==> config.mk <==
export PLATFORM = ihp-sg13g2
export DESIGN_NAME = spi_master_flat
export DESIGN_NICKNAME = d
export VERILOG_FILES = /design/src/rtl/spi_pkg.sv /design/src/rtl/spi_master_if.sv /design/src/rtl/spi_master.sv /design/src/flat_wrapper.sv
export SDC_FILE = /design/constraint.sdc
export NUM_CORES = 1
export LEC_CHECK = 0
export BUFFER_PORTS_ARGS = -buffer_cell sg13g2_buf_4
export CORE_ASPECT_RATIO = 1.5
export CORE_UTILIZATION = 35
export CTS_CLUSTER_SIZE = 5
export DETAILED_ROUTE_END_ITERATION = 8
export GPL_TIMING_DRIVEN = 1
export PLACE_DENSITY = 0.58
export SYNTH_ARGS = -nofsm -noshare
export SYNTH_HDL_FRONTEND = slang
export SYNTH_SLANG_ARGS = --single-unit
export TNS_END_PERCENT = 50
==> constraint.sdc <==
create_clock -name SCK -period 1.35 [get_ports SCK]
set_input_delay 0.135 -clock SCK [delete_from_list [all_inputs] [get_ports SCK]]
set_output_delay 0.135 -clock SCK [all_outputs]
set_load 0.02 [all_outputs]
==> src/rtl/spi_pkg.sv <==
// Shared definitions for the RAM-over-SPI master and slave: command
// encodings, frame geometry and the master state enum.
package spi_pkg;

    localparam int FRAME_W = 10;
    localparam int DATA_W  = 8;

    localparam logic [1:0] CMD_WR_ADDR = 2'b00;
    localparam logic [1:0] CMD_WR_DATA = 2'b01;
    localparam logic [1:0] CMD_RD_ADDR = 2'b10;
    localparam logic [1:0] CMD_RD_DATA = 2'b11;

    typedef enum logic [2:0] {
        ST_IDLE,
        ST_SEL,
        ST_SHIFT,
        ST_WAIT,
        ST_READ,
        ST_GAP
    } mst_state_t;

endpackage

==> src/rtl/spi_master_if.sv <==
// Host request/response handshake plus the serial SPI lines of the master.
interface spi_master_if;
    import spi_pkg::*;

    logic              start;
    logic [1:0]        cmd;
    logic [DATA_W-1:0] din;
    logic              busy;
    logic              done;
    logic [DATA_W-1:0] rd_data;
    logic              rd_valid;
    logic              MOSI;
    logic              MISO;
    logic              SS_n;

    modport master (
        input  start, cmd, din, MISO,
        output busy, done, rd_data, rd_valid, MOSI, SS_n
    );

    modport slave (
        output start, cmd, din, MISO,
        input  busy, done, rd_data, rd_valid, MOSI, SS_n
    );

endinterface

==> src/rtl/spi_master.sv <==
// SPI master driving the spi_wrapper frame: SS_n framing, mode bit, 10-bit
// command/payload word MSB first, and an 8-bit MISO capture for rd-data frames.
module spi_master
    import spi_pkg::*;
#(
    parameter int RD_WAIT = 1,
    parameter int GAP     = 2
) (
    input  logic         SCK,
    input  logic         rst_n,
    spi_master_if.master bus
);

    localparam logic [3:0] WAIT_LD  = 4'(RD_WAIT - 1);
    localparam logic [3:0] SHIFT_LD = 4'(FRAME_W - 1);
    localparam logic [3:0] READ_LD  = 4'(DATA_W - 1);
    // The done edge already counts as the first GAP cycle, so GAP=1 returns straight to IDLE.
    localparam logic [3:0] GAP_LD   = 4'((GAP > 1) ? (GAP - 2) : 0);
    localparam mst_state_t END_ST   = (GAP > 1) ? ST_GAP : ST_IDLE;

    mst_state_t          state_q, state_d;
    logic [3:0]          cnt_q, cnt_d;
    logic [FRAME_W-1:0]  sr_q, sr_d;
    logic [DATA_W-1:0]   rx_q, rx_d;
    logic [DATA_W-1:0]   rd_data_q, rd_data_d;
    logic                is_rd_q, is_rd_d;
    logic                ss_n_q, ss_n_d;
    logic                mosi_q, mosi_d;
    logic                busy_q, busy_d;
    logic                done_q, done_d;
    logic                rd_valid_q, rd_valid_d;

    always_ff @(posedge SCK or negedge rst_n) begin
        if (!rst_n) begin
            state_q    <= ST_IDLE;
            cnt_q      <= '0;
            sr_q       <= '0;
            rx_q       <= '0;
            rd_data_q  <= '0;
            is_rd_q    <= 1'b0;
            ss_n_q     <= 1'b1;
            mosi_q     <= 1'b0;
            busy_q     <= 1'b0;
            done_q     <= 1'b0;
            rd_valid_q <= 1'b0;
        end else begin
            state_q    <= state_d;
            cnt_q      <= cnt_d;
            sr_q       <= sr_d;
            rx_q       <= rx_d;
            rd_data_q  <= rd_data_d;
            is_rd_q    <= is_rd_d;
            ss_n_q     <= ss_n_d;
            mosi_q     <= mosi_d;
            busy_q     <= busy_d;
            done_q     <= done_d;
            rd_valid_q <= rd_valid_d;
        end
    end

    always_comb begin
        state_d    = state_q;
        cnt_d      = cnt_q;
        sr_d       = sr_q;
        rx_d       = rx_q;
        rd_data_d  = rd_data_q;
        is_rd_d    = is_rd_q;
        ss_n_d     = ss_n_q;
        mosi_d     = mosi_q;
        busy_d     = busy_q;
        done_d     = 1'b0;
        rd_valid_d = 1'b0;

        case (state_q)
            ST_IDLE: begin
                if (bus.start) begin
                    sr_d    = {bus.cmd, bus.din};
                    is_rd_d = (bus.cmd == CMD_RD_DATA);
                    ss_n_d  = 1'b0;
                    mosi_d  = bus.cmd[1];
                    busy_d  = 1'b1;
                    cnt_d   = 4'd1;
                    state_d = ST_SEL;
                end
            end
            ST_SEL: begin
                if (cnt_q == 4'd0) begin
                    mosi_d  = sr_q[FRAME_W-1];
                    sr_d    = {sr_q[FRAME_W-2:0], 1'b0};
                    cnt_d   = SHIFT_LD;
                    state_d = ST_SHIFT;
                end else begin
                    cnt_d = cnt_q - 4'd1;
                end
            end
            ST_SHIFT: begin
                if (cnt_q != 4'd0) begin
                    mosi_d = sr_q[FRAME_W-1];
                    sr_d   = {sr_q[FRAME_W-2:0], 1'b0};
                    cnt_d  = cnt_q - 4'd1;
                end else begin
                    mosi_d = 1'b0;
                    if (is_rd_q) begin
                        cnt_d   = WAIT_LD;
                        state_d = ST_WAIT;
                    end else begin
                        ss_n_d  = 1'b1;
                        done_d  = 1'b1;
                        busy_d  = (END_ST == ST_GAP);
                        cnt_d   = GAP_LD;
                        state_d = END_ST;
                    end
                end
            end
            ST_WAIT: begin
                if (cnt_q == 4'd0) begin
                    cnt_d   = READ_LD;
                    state_d = ST_READ;
                end else begin
                    cnt_d = cnt_q - 4'd1;
                end
            end
            ST_READ: begin
                rx_d = {rx_q[DATA_W-2:0], bus.MISO};
                if (cnt_q == 4'd0) begin
                    rd_data_d  = {rx_q[DATA_W-2:0], bus.MISO};
                    rd_valid_d = 1'b1;
                    done_d     = 1'b1;
                    ss_n_d     = 1'b1;
                    busy_d     = (END_ST == ST_GAP);
                    cnt_d      = GAP_LD;
                    state_d    = END_ST;
                end else begin
                    cnt_d = cnt_q - 4'd1;
                end
            end
            ST_GAP: begin
                if (cnt_q == 4'd0) begin
                    busy_d  = 1'b0;
                    state_d = ST_IDLE;
                end else begin
                    cnt_d = cnt_q - 4'd1;
                end
            end
            default: begin
                state_d = ST_IDLE;
            end
        endcase
    end

    assign bus.SS_n     = ss_n_q;
    assign bus.MOSI     = mosi_q;
    assign bus.busy     = busy_q;
    assign bus.done     = done_q;
    assign bus.rd_data  = rd_data_q;
    assign bus.rd_valid = rd_valid_q;

endmodule
==> src/flat_wrapper.sv <==
// flat-port wrapper written by rule: the top's interface ports become plain ports
module spi_master_flat import spi_pkg::*;
#(
    parameter int RD_WAIT = 1,
    parameter int GAP     = 2
)
  (SCK, rst_n, bus_start, bus_cmd, bus_din, bus_MISO, bus_busy, bus_done, bus_rd_data, bus_rd_valid, bus_MOSI, bus_SS_n);
  spi_master_if bus_i ();
  input  logic SCK;
  input  logic rst_n;
  input wire logic [$bits(bus_i.start)-1:0] bus_start;
  input wire logic [$bits(bus_i.cmd)-1:0] bus_cmd;
  input wire logic [$bits(bus_i.din)-1:0] bus_din;
  input wire logic [$bits(bus_i.MISO)-1:0] bus_MISO;
  output wire logic [$bits(bus_i.busy)-1:0] bus_busy;
  output wire logic [$bits(bus_i.done)-1:0] bus_done;
  output wire logic [$bits(bus_i.rd_data)-1:0] bus_rd_data;
  output wire logic [$bits(bus_i.rd_valid)-1:0] bus_rd_valid;
  output wire logic [$bits(bus_i.MOSI)-1:0] bus_MOSI;
  output wire logic [$bits(bus_i.SS_n)-1:0] bus_SS_n;
  assign bus_i.start = bus_start;
  assign bus_i.cmd = bus_cmd;
  assign bus_i.din = bus_din;
  assign bus_i.MISO = bus_MISO;
  assign bus_busy = bus_i.busy;
  assign bus_done = bus_i.done;
  assign bus_rd_data = bus_i.rd_data;
  assign bus_rd_valid = bus_i.rd_valid;
  assign bus_MOSI = bus_i.MOSI;
  assign bus_SS_n = bus_i.SS_n;
  spi_master #(.RD_WAIT(RD_WAIT), .GAP(GAP)) u_core (.SCK(SCK), .rst_n(rst_n), .bus(bus_i));
endmodule
==> impl_metrics.yaml, run 1 <==
outcome:
  status: "complete, no violations"
cells_and_area:
  fin_nets: 234
  regArea_um2: 1860
  antennaDiodeCount: 0
  finalNonFillerCells: 220
  multi_input_area_um2: 1440
  layout-drive-gt1-share: 0.195
  nFillCells: 582
  area_growth_pct: 16.3
detailed_routing:
  postRouteAntennaNets: 0
  wl_per_cell_um: 26.8
  dr.pass1.iters: 5
  drc: 0
  wl_um: 5890
  vias: 1385
  wl_metal4_um: 234
  metal2_length_um: 3370
  drt_iter0_markers: 67
  top_layer_used: "Metal4"
  wl_metal3_um: 2290
  routed_via_density: 6.30
synth:
  yosys.cell_count.top_type: "dfrbpq_1"
  synth_nets: 186
  ys.flop_type: "dfrbpq_1"
  yosysSeqAreaShare: 0.536
  netlist_area_um2: 3470
  syn-mean-instance-area_um2: 20.2
  synth.yosys.warnings: 1
  synth_area_leader_cell: "dfrbpq_1"
  netlist_top_cells_area: "dfrbpq_1, mux2_1, a21oi_1"
  synth_top_area_share: 0.536
  synth_cells: 172
  yosys-top-cells-count: "dfrbpq_1, mux2_1, a21oi_1"
  synth_cell_types: 27
  synth_seq_cells: 38
clock_tree:
  cts_resized: 0
  cts_root_buf: "buf_4"
  htreeDepth: 3
  clkLatencyLatePin_ns: 0.23
  clk_pin_slew_ns: 0.04
  numCtsBuffers: 9
  ctsHoldBuffers: 0
  clockBufferDepth: 2
  clock-sinks: 38
  cts_tree: "built"
  post-cts-setup-buffer-count: 0
setup_path:
  cp_top_family: "multiplexers"
  reg2reg_from: "u_core.cnt_q[1]$_DFFE_PN0P_"
  cp_slowest_stage_delay_ns: 0.23
  path_max_fanout: 8
  cp.required_ns: 1.46
  critPathKind: "reg2reg"
  rrSetupSlack_ns: 0.08
  r2r_cells: 5
  r2r-end: "u_core.sr_q[3]$_DFFE_PN0P_"
  endpoint: "u_core.sr_q[3]$_DFFE_PN0P_"
  crit_start: "u_core.cnt_q[1]$_DFFE_PN0P_"
  path_buf_inv: 1
  path_depth: 5
  slowest_stage: "dfrbpq_1"
  critPathLaunchType: "register"
  cp_common_cell: "mux2_1"
  crit_arrival_ns: 1.37
  path_cells: "nor4_2 -> mux2_1 -> nor3_2 -> buf_2 -> mux2_1"
  end_kind: "register"
job:
  drv_cap: 0
floorplan:
  die-area_um2: 18300
  dieWidth_um: 116
  tapCellCount: 0
  die_h_um: 157
  fp-row-count: 31
  io_pins: 27
  coreArea_um2: 9450
  start_util: 0.368
worst_hold_path:
  hp-class: "in2reg"
power:
  finalPower_uw: 4230
  internal_power_uw: 3110
  peakVddDrop_mv: 13.2
  p_sw_uw: 1120
  seqPwrFrac: 0.509
  p_clk_frac: 0.117
  sw_frac_of_total: 0.265
  p_leak_uw: 0.357
  combPwrFrac: 0.374
  power_density_nw_per_um2: 1050
sta:
  drv_fanout: 0
  hold_slack_ns: 0.0833
  skew_ns: 0.00679
  final_max_slew_viol_count: 0
  setup_viol: 0
  hold_viol: 0
  setup-tns-final_ns: 0
  fmax_mhz: 790
  tightestPinTransition_ns: 0.245
  period_needed_ns: 1.27
  timing.final.ws_setup_ns: 0.0837
  fin_crit_sh: 0.938
  max_slew_margin: 0.902
  rsz0062_at_grt: "false"
global_routing:
  grt_usage: 0.0478
  grt_max_degree: 9
  antenna_found_initial: 0
  grt_overflow: 0
  grt_pass1_vias: 1478
  grt_first_pass_wirelength_um: 9440
place:
  dpl.cell_count: 209
  dp_hpwl_um: 4580
  pre_cts_slack_ns: 0.0724
  routabilityCongestion: 0.494
  numPortBuffers: 26
-- layout by cell type (no fill, tap or decap), types with 6 or more instances in the layout --
cell	count
dfrbpq_1	38
buf_4	36
nor3_1	6
a22oi_1	8
o21ai_1	10
nand2_1	8
buf_1	20
mux2_1	36
nor2_1	10
inv_1	7
a21oi_1	11
-- worst reg2reg max path, stage by stage, from the launching register on --
cell      delay (ns)
dfrbpq_1        0.23
nor4_2          0.20
mux2_1          0.21
nor3_2          0.13
buf_2           0.19
mux2_1          0.18
-- registers in the layout, indices dropped and copies added (netlist names) --
signal / count
u_core.bus.MOSI: 1
u_core.bus.SS_n: 1
u_core.bus.busy: 1
u_core.bus.done: 1
u_core.bus.rd_data: 8
u_core.bus.rd_valid: 1
u_core.cnt_q: 4
u_core.is_rd_q: 1
u_core.rx_q: 7
u_core.sr_q: 10
u_core.state_q: 3
-- routing by layer --
layer | global-route usage | vias up
Metal1 | - | 735
Metal2 | 0.138 | 614
Metal3 | 0.0644 | 36
Metal4 | 0 | 0
Metal5 | 0 | -
-- worst min path at each step --
stage                                              to  depth (start not counted)  slack, ns                  startpoint
after global routing       u_core.is_rd_q$_DFFE_PN0P_                          3       0.07                  bus_cmd[0]
after global placement     u_core.is_rd_q$_DFFE_PN0P_                          2       0.30  u_core.is_rd_q$_DFFE_PN0P_
after floorplan           u_core.bus.MOSI$_DFFE_PN0P_                          0       0.23                       rst_n
after CTS                  u_core.is_rd_q$_DFFE_PN0P_                          3       0.08                  bus_cmd[0]
final                      u_core.is_rd_q$_DFFE_PN0P_                          3       0.08                  bus_cmd[0]
after detailed placement   u_core.is_rd_q$_DFFE_PN0P_                          2       0.31  u_core.is_rd_q$_DFFE_PN0P_
-- logic make-up after synthesis --
group | synth area share
AO/OA/AOI/OAI | 0.0950
flip-flops | 0.536
XOR/XNOR | 0.00418
multiplexers | 0.188
AND/OR/NAND/NOR | 0.127
buffers and inverters | 0.0496
-- power groups by stage --
stage / Combinational, uW / Clock, uW / Sequential, uW
2_1_floorplan: 1250 / 0 / 2140
3_3_place_gp: 1530 / 0 / 2170
3_5_place_dp: 1590 / 0 / 2170
4_1_cts: 1590 / 515 / 2160
5_1_grt: 1740 / 554 / 2180
6_report: 1580 / 497 / 2150
-- layout make-up --
cell class | instances | share of cell area
Timing Repair Buffer | 49 | 0.141
Clock inverter | 2 | 0.00270
Inverter | 5 | 0.00674
Multi-Input combinational cell | 117 | 0.356
Clock buffer | 9 | 0.0323
Sequential cell | 38 | 0.461
-- stage by stage --
step | instance area (um2) | util
after detailed placement | 3900 | 0.412
after global placement | 3900 | 0.412
after floorplan | 3470 | -
final | 4040 | 0.427
after CTS | 4040 | 0.427
after global routing | 4040 | 0.427
(Power assumes the default switching activity.)
==> run 2: changes to the inputs <==
- RECOVER_POWER: unset -> 25
==> run 2 against run 1 <==
  * Wire length about the same
  * Combinational power about the same
  * Global-route usage stayed put
  * Clock power is essentially flat
  * Largest power group unchanged
==> impl_metrics.yaml, run 2 (synthesized netlist as in run 1, its figures left out) <==
worst_hold_path:
  hp-class: "in2reg"
  hold_path_depth: 3
power:
  finalPower_uw: 4230
  peakVddDrop_mv: 13.2
  p_leak_uw: 0.357
  power_density_nw_per_um2: 1050
cells_and_area:
  final_cell_mix: "dfrbpq_1, mux2_1, buf_4, buf_1, a21oi_1"
  final_util: 0.427
  area_growth_pct: 16.1
  final_common_cell: "dfrbpq_1"
  finalNonFillerCells: 220
  multi_input_area_um2: 1440
  largest_reg_flops: 10
  regArea_um2: 1860
  top_register: "u_core.sr_q"
  nFillCells: 583
  fin_nets: 234
  antennaDiodeCount: 0
  layout-drive-gt1-share: 0.191
sta:
  rsz0062_at_grt: "false"
  skew_ns: 0.00679
  fmax_mhz: 790
  final_max_slew_viol_count: 0
  tightestPinTransition_ns: 0.246
  drv_fanout: 0
  max_slew_margin: 0.902
  setup-tns-final_ns: 0
  hold_viol: 0
  setup_viol: 0
  fin_crit_sh: 0.938
  period_needed_ns: 1.27
  hold_slack_ns: 0.0833
clock_tree:
  clock-sinks: 38
  htreeDepth: 3
  clockBufferDepth: 2
  cts_tree: "built"
  cts_root_buf: "buf_4"
  ctsHoldBuffers: 0
  cts_resized: 0
  clk_pin_slew_ns: 0.04
  clkLatencyLatePin_ns: 0.23
  numCtsBuffers: 9
  post-cts-setup-buffer-count: 0
setup_path:
  cp_top_family: "multiplexers"
  path_cells: "nor4_2 -> mux2_1 -> nor3_2 -> buf_2 -> mux2_1"
  crit_arrival_ns: 1.37
  cp_slowest_stage_delay_ns: 0.23
  slowest_stage: "dfrbpq_1"
  critPathLaunchType: "register"
  cp.required_ns: 1.46
  critPathKind: "reg2reg"
  end_kind: "register"
  cp_common_cell: "mux2_1"
  path_depth: 5
  path_buf_inv: 1
  r2r_cells: 5
  path_max_fanout: 8
global_routing:
  grt_max_degree: 9
  metal4_usage: 0
  grt_overflow: 0
  grt_pass1_vias: 1478
  grt.metal3_usage: 0.0644
  antenna_found_initial: 0
  busiest_layer: "Metal2"
  grt_first_pass_wirelength_um: 9440
  grtUsagemetal2: 0.138
  grt_usage: 0.0478
place:
  dpl.cell_count: 209
  dp_hpwl_um: 4580
  routabilityCongestion: 0.494
  numPortBuffers: 26
detailed_routing:
  routed_via_density: 6.30
  drc: 0
  postRouteAntennaNets: 0
  drt_iter0_markers: 67
  wl_um: 5890
  wl_per_cell_um: 26.8
  vias: 1385
  dr.pass1.iters: 5
floorplan:
  tapCellCount: 0
  fp-row-count: 31
  die-area_um2: 18300
  io_pins: 27
  dieWidth_um: 116
  die_h_um: 157
  coreArea_um2: 9450
  start_util: 0.368
outcome:
  status: "complete, no violations"
job:
  drv_cap: 0
run 2: cell types whose count changed in the layout (fill, tap and decap cells not counted):
| cell | previous run | this run |
|---|---|---|
| buf_1 | 20 | 21 |
| buf_4 | 36 | 35 |
run 2: worst paths after layout:
kind,slack [ns],endpoint,start
setup / recovery,0.08,u_core.sr_q[3]$_DFFE_PN0P_,u_core.cnt_q[1]$_DFFE_PN0P_
hold / removal,0.08,u_core.is_rd_q$_DFFE_PN0P_,bus_cmd[0]
setup reg to reg,0.08,u_core.sr_q[3]$_DFFE_PN0P_,u_core.cnt_q[1]$_DFFE_PN0P_
hold reg to reg,0.31,u_core.is_rd_q$_DFFE_PN0P_,u_core.is_rd_q$_DFFE_PN0P_
max in group asynchronous,0.85,u_core.cnt_q[3]$_DFFE_PN0P_,rst_n
min in group asynchronous,0.19,u_core.sr_q[2]$_DFFE_PN0P_,rst_n
run 2: where the power goes:
part	total, uW	internal [uW]	switching (uW)
Combinational	1580	860	719
Sequential	2150	2000	154
Clock	497	248	248
run 2: worst reg2reg max path, stage by stage, from the launching register on:
cell and delay, ns:
dfrbpq_1 0.23, nor4_2 0.20, mux2_1 0.21, nor3_2 0.13
buf_2 0.19, mux2_1 0.18
run 2: stage by stage:
step	area (um2)	worst slack [ns]
2_1_floorplan	3470	0.146
4_1_cts	4040	0.0741
3_3_place_gp	3900	0.142
6_report	4030	0.0837
5_1_grt	4030	0.00564
3_5_place_dp	3900	0.0724
run 2: layout make-up:
| class | count | area share |
|---|---|---|
| sequential | 38 | 0.462 |
| inverter | 5 | 0.00675 |
| multi-input combinational | 117 | 0.357 |
| timing repair buffer | 49 | 0.140 |
| clock buffer | 9 | 0.0324 |
| clock inverter | 2 | 0.00270 |
run 2: layer usage:
layer,wire length [um],up-vias
Metal1,-,735
Metal2,3370,614
Metal3,2290,36
Metal4,234,0
Metal5,0,-
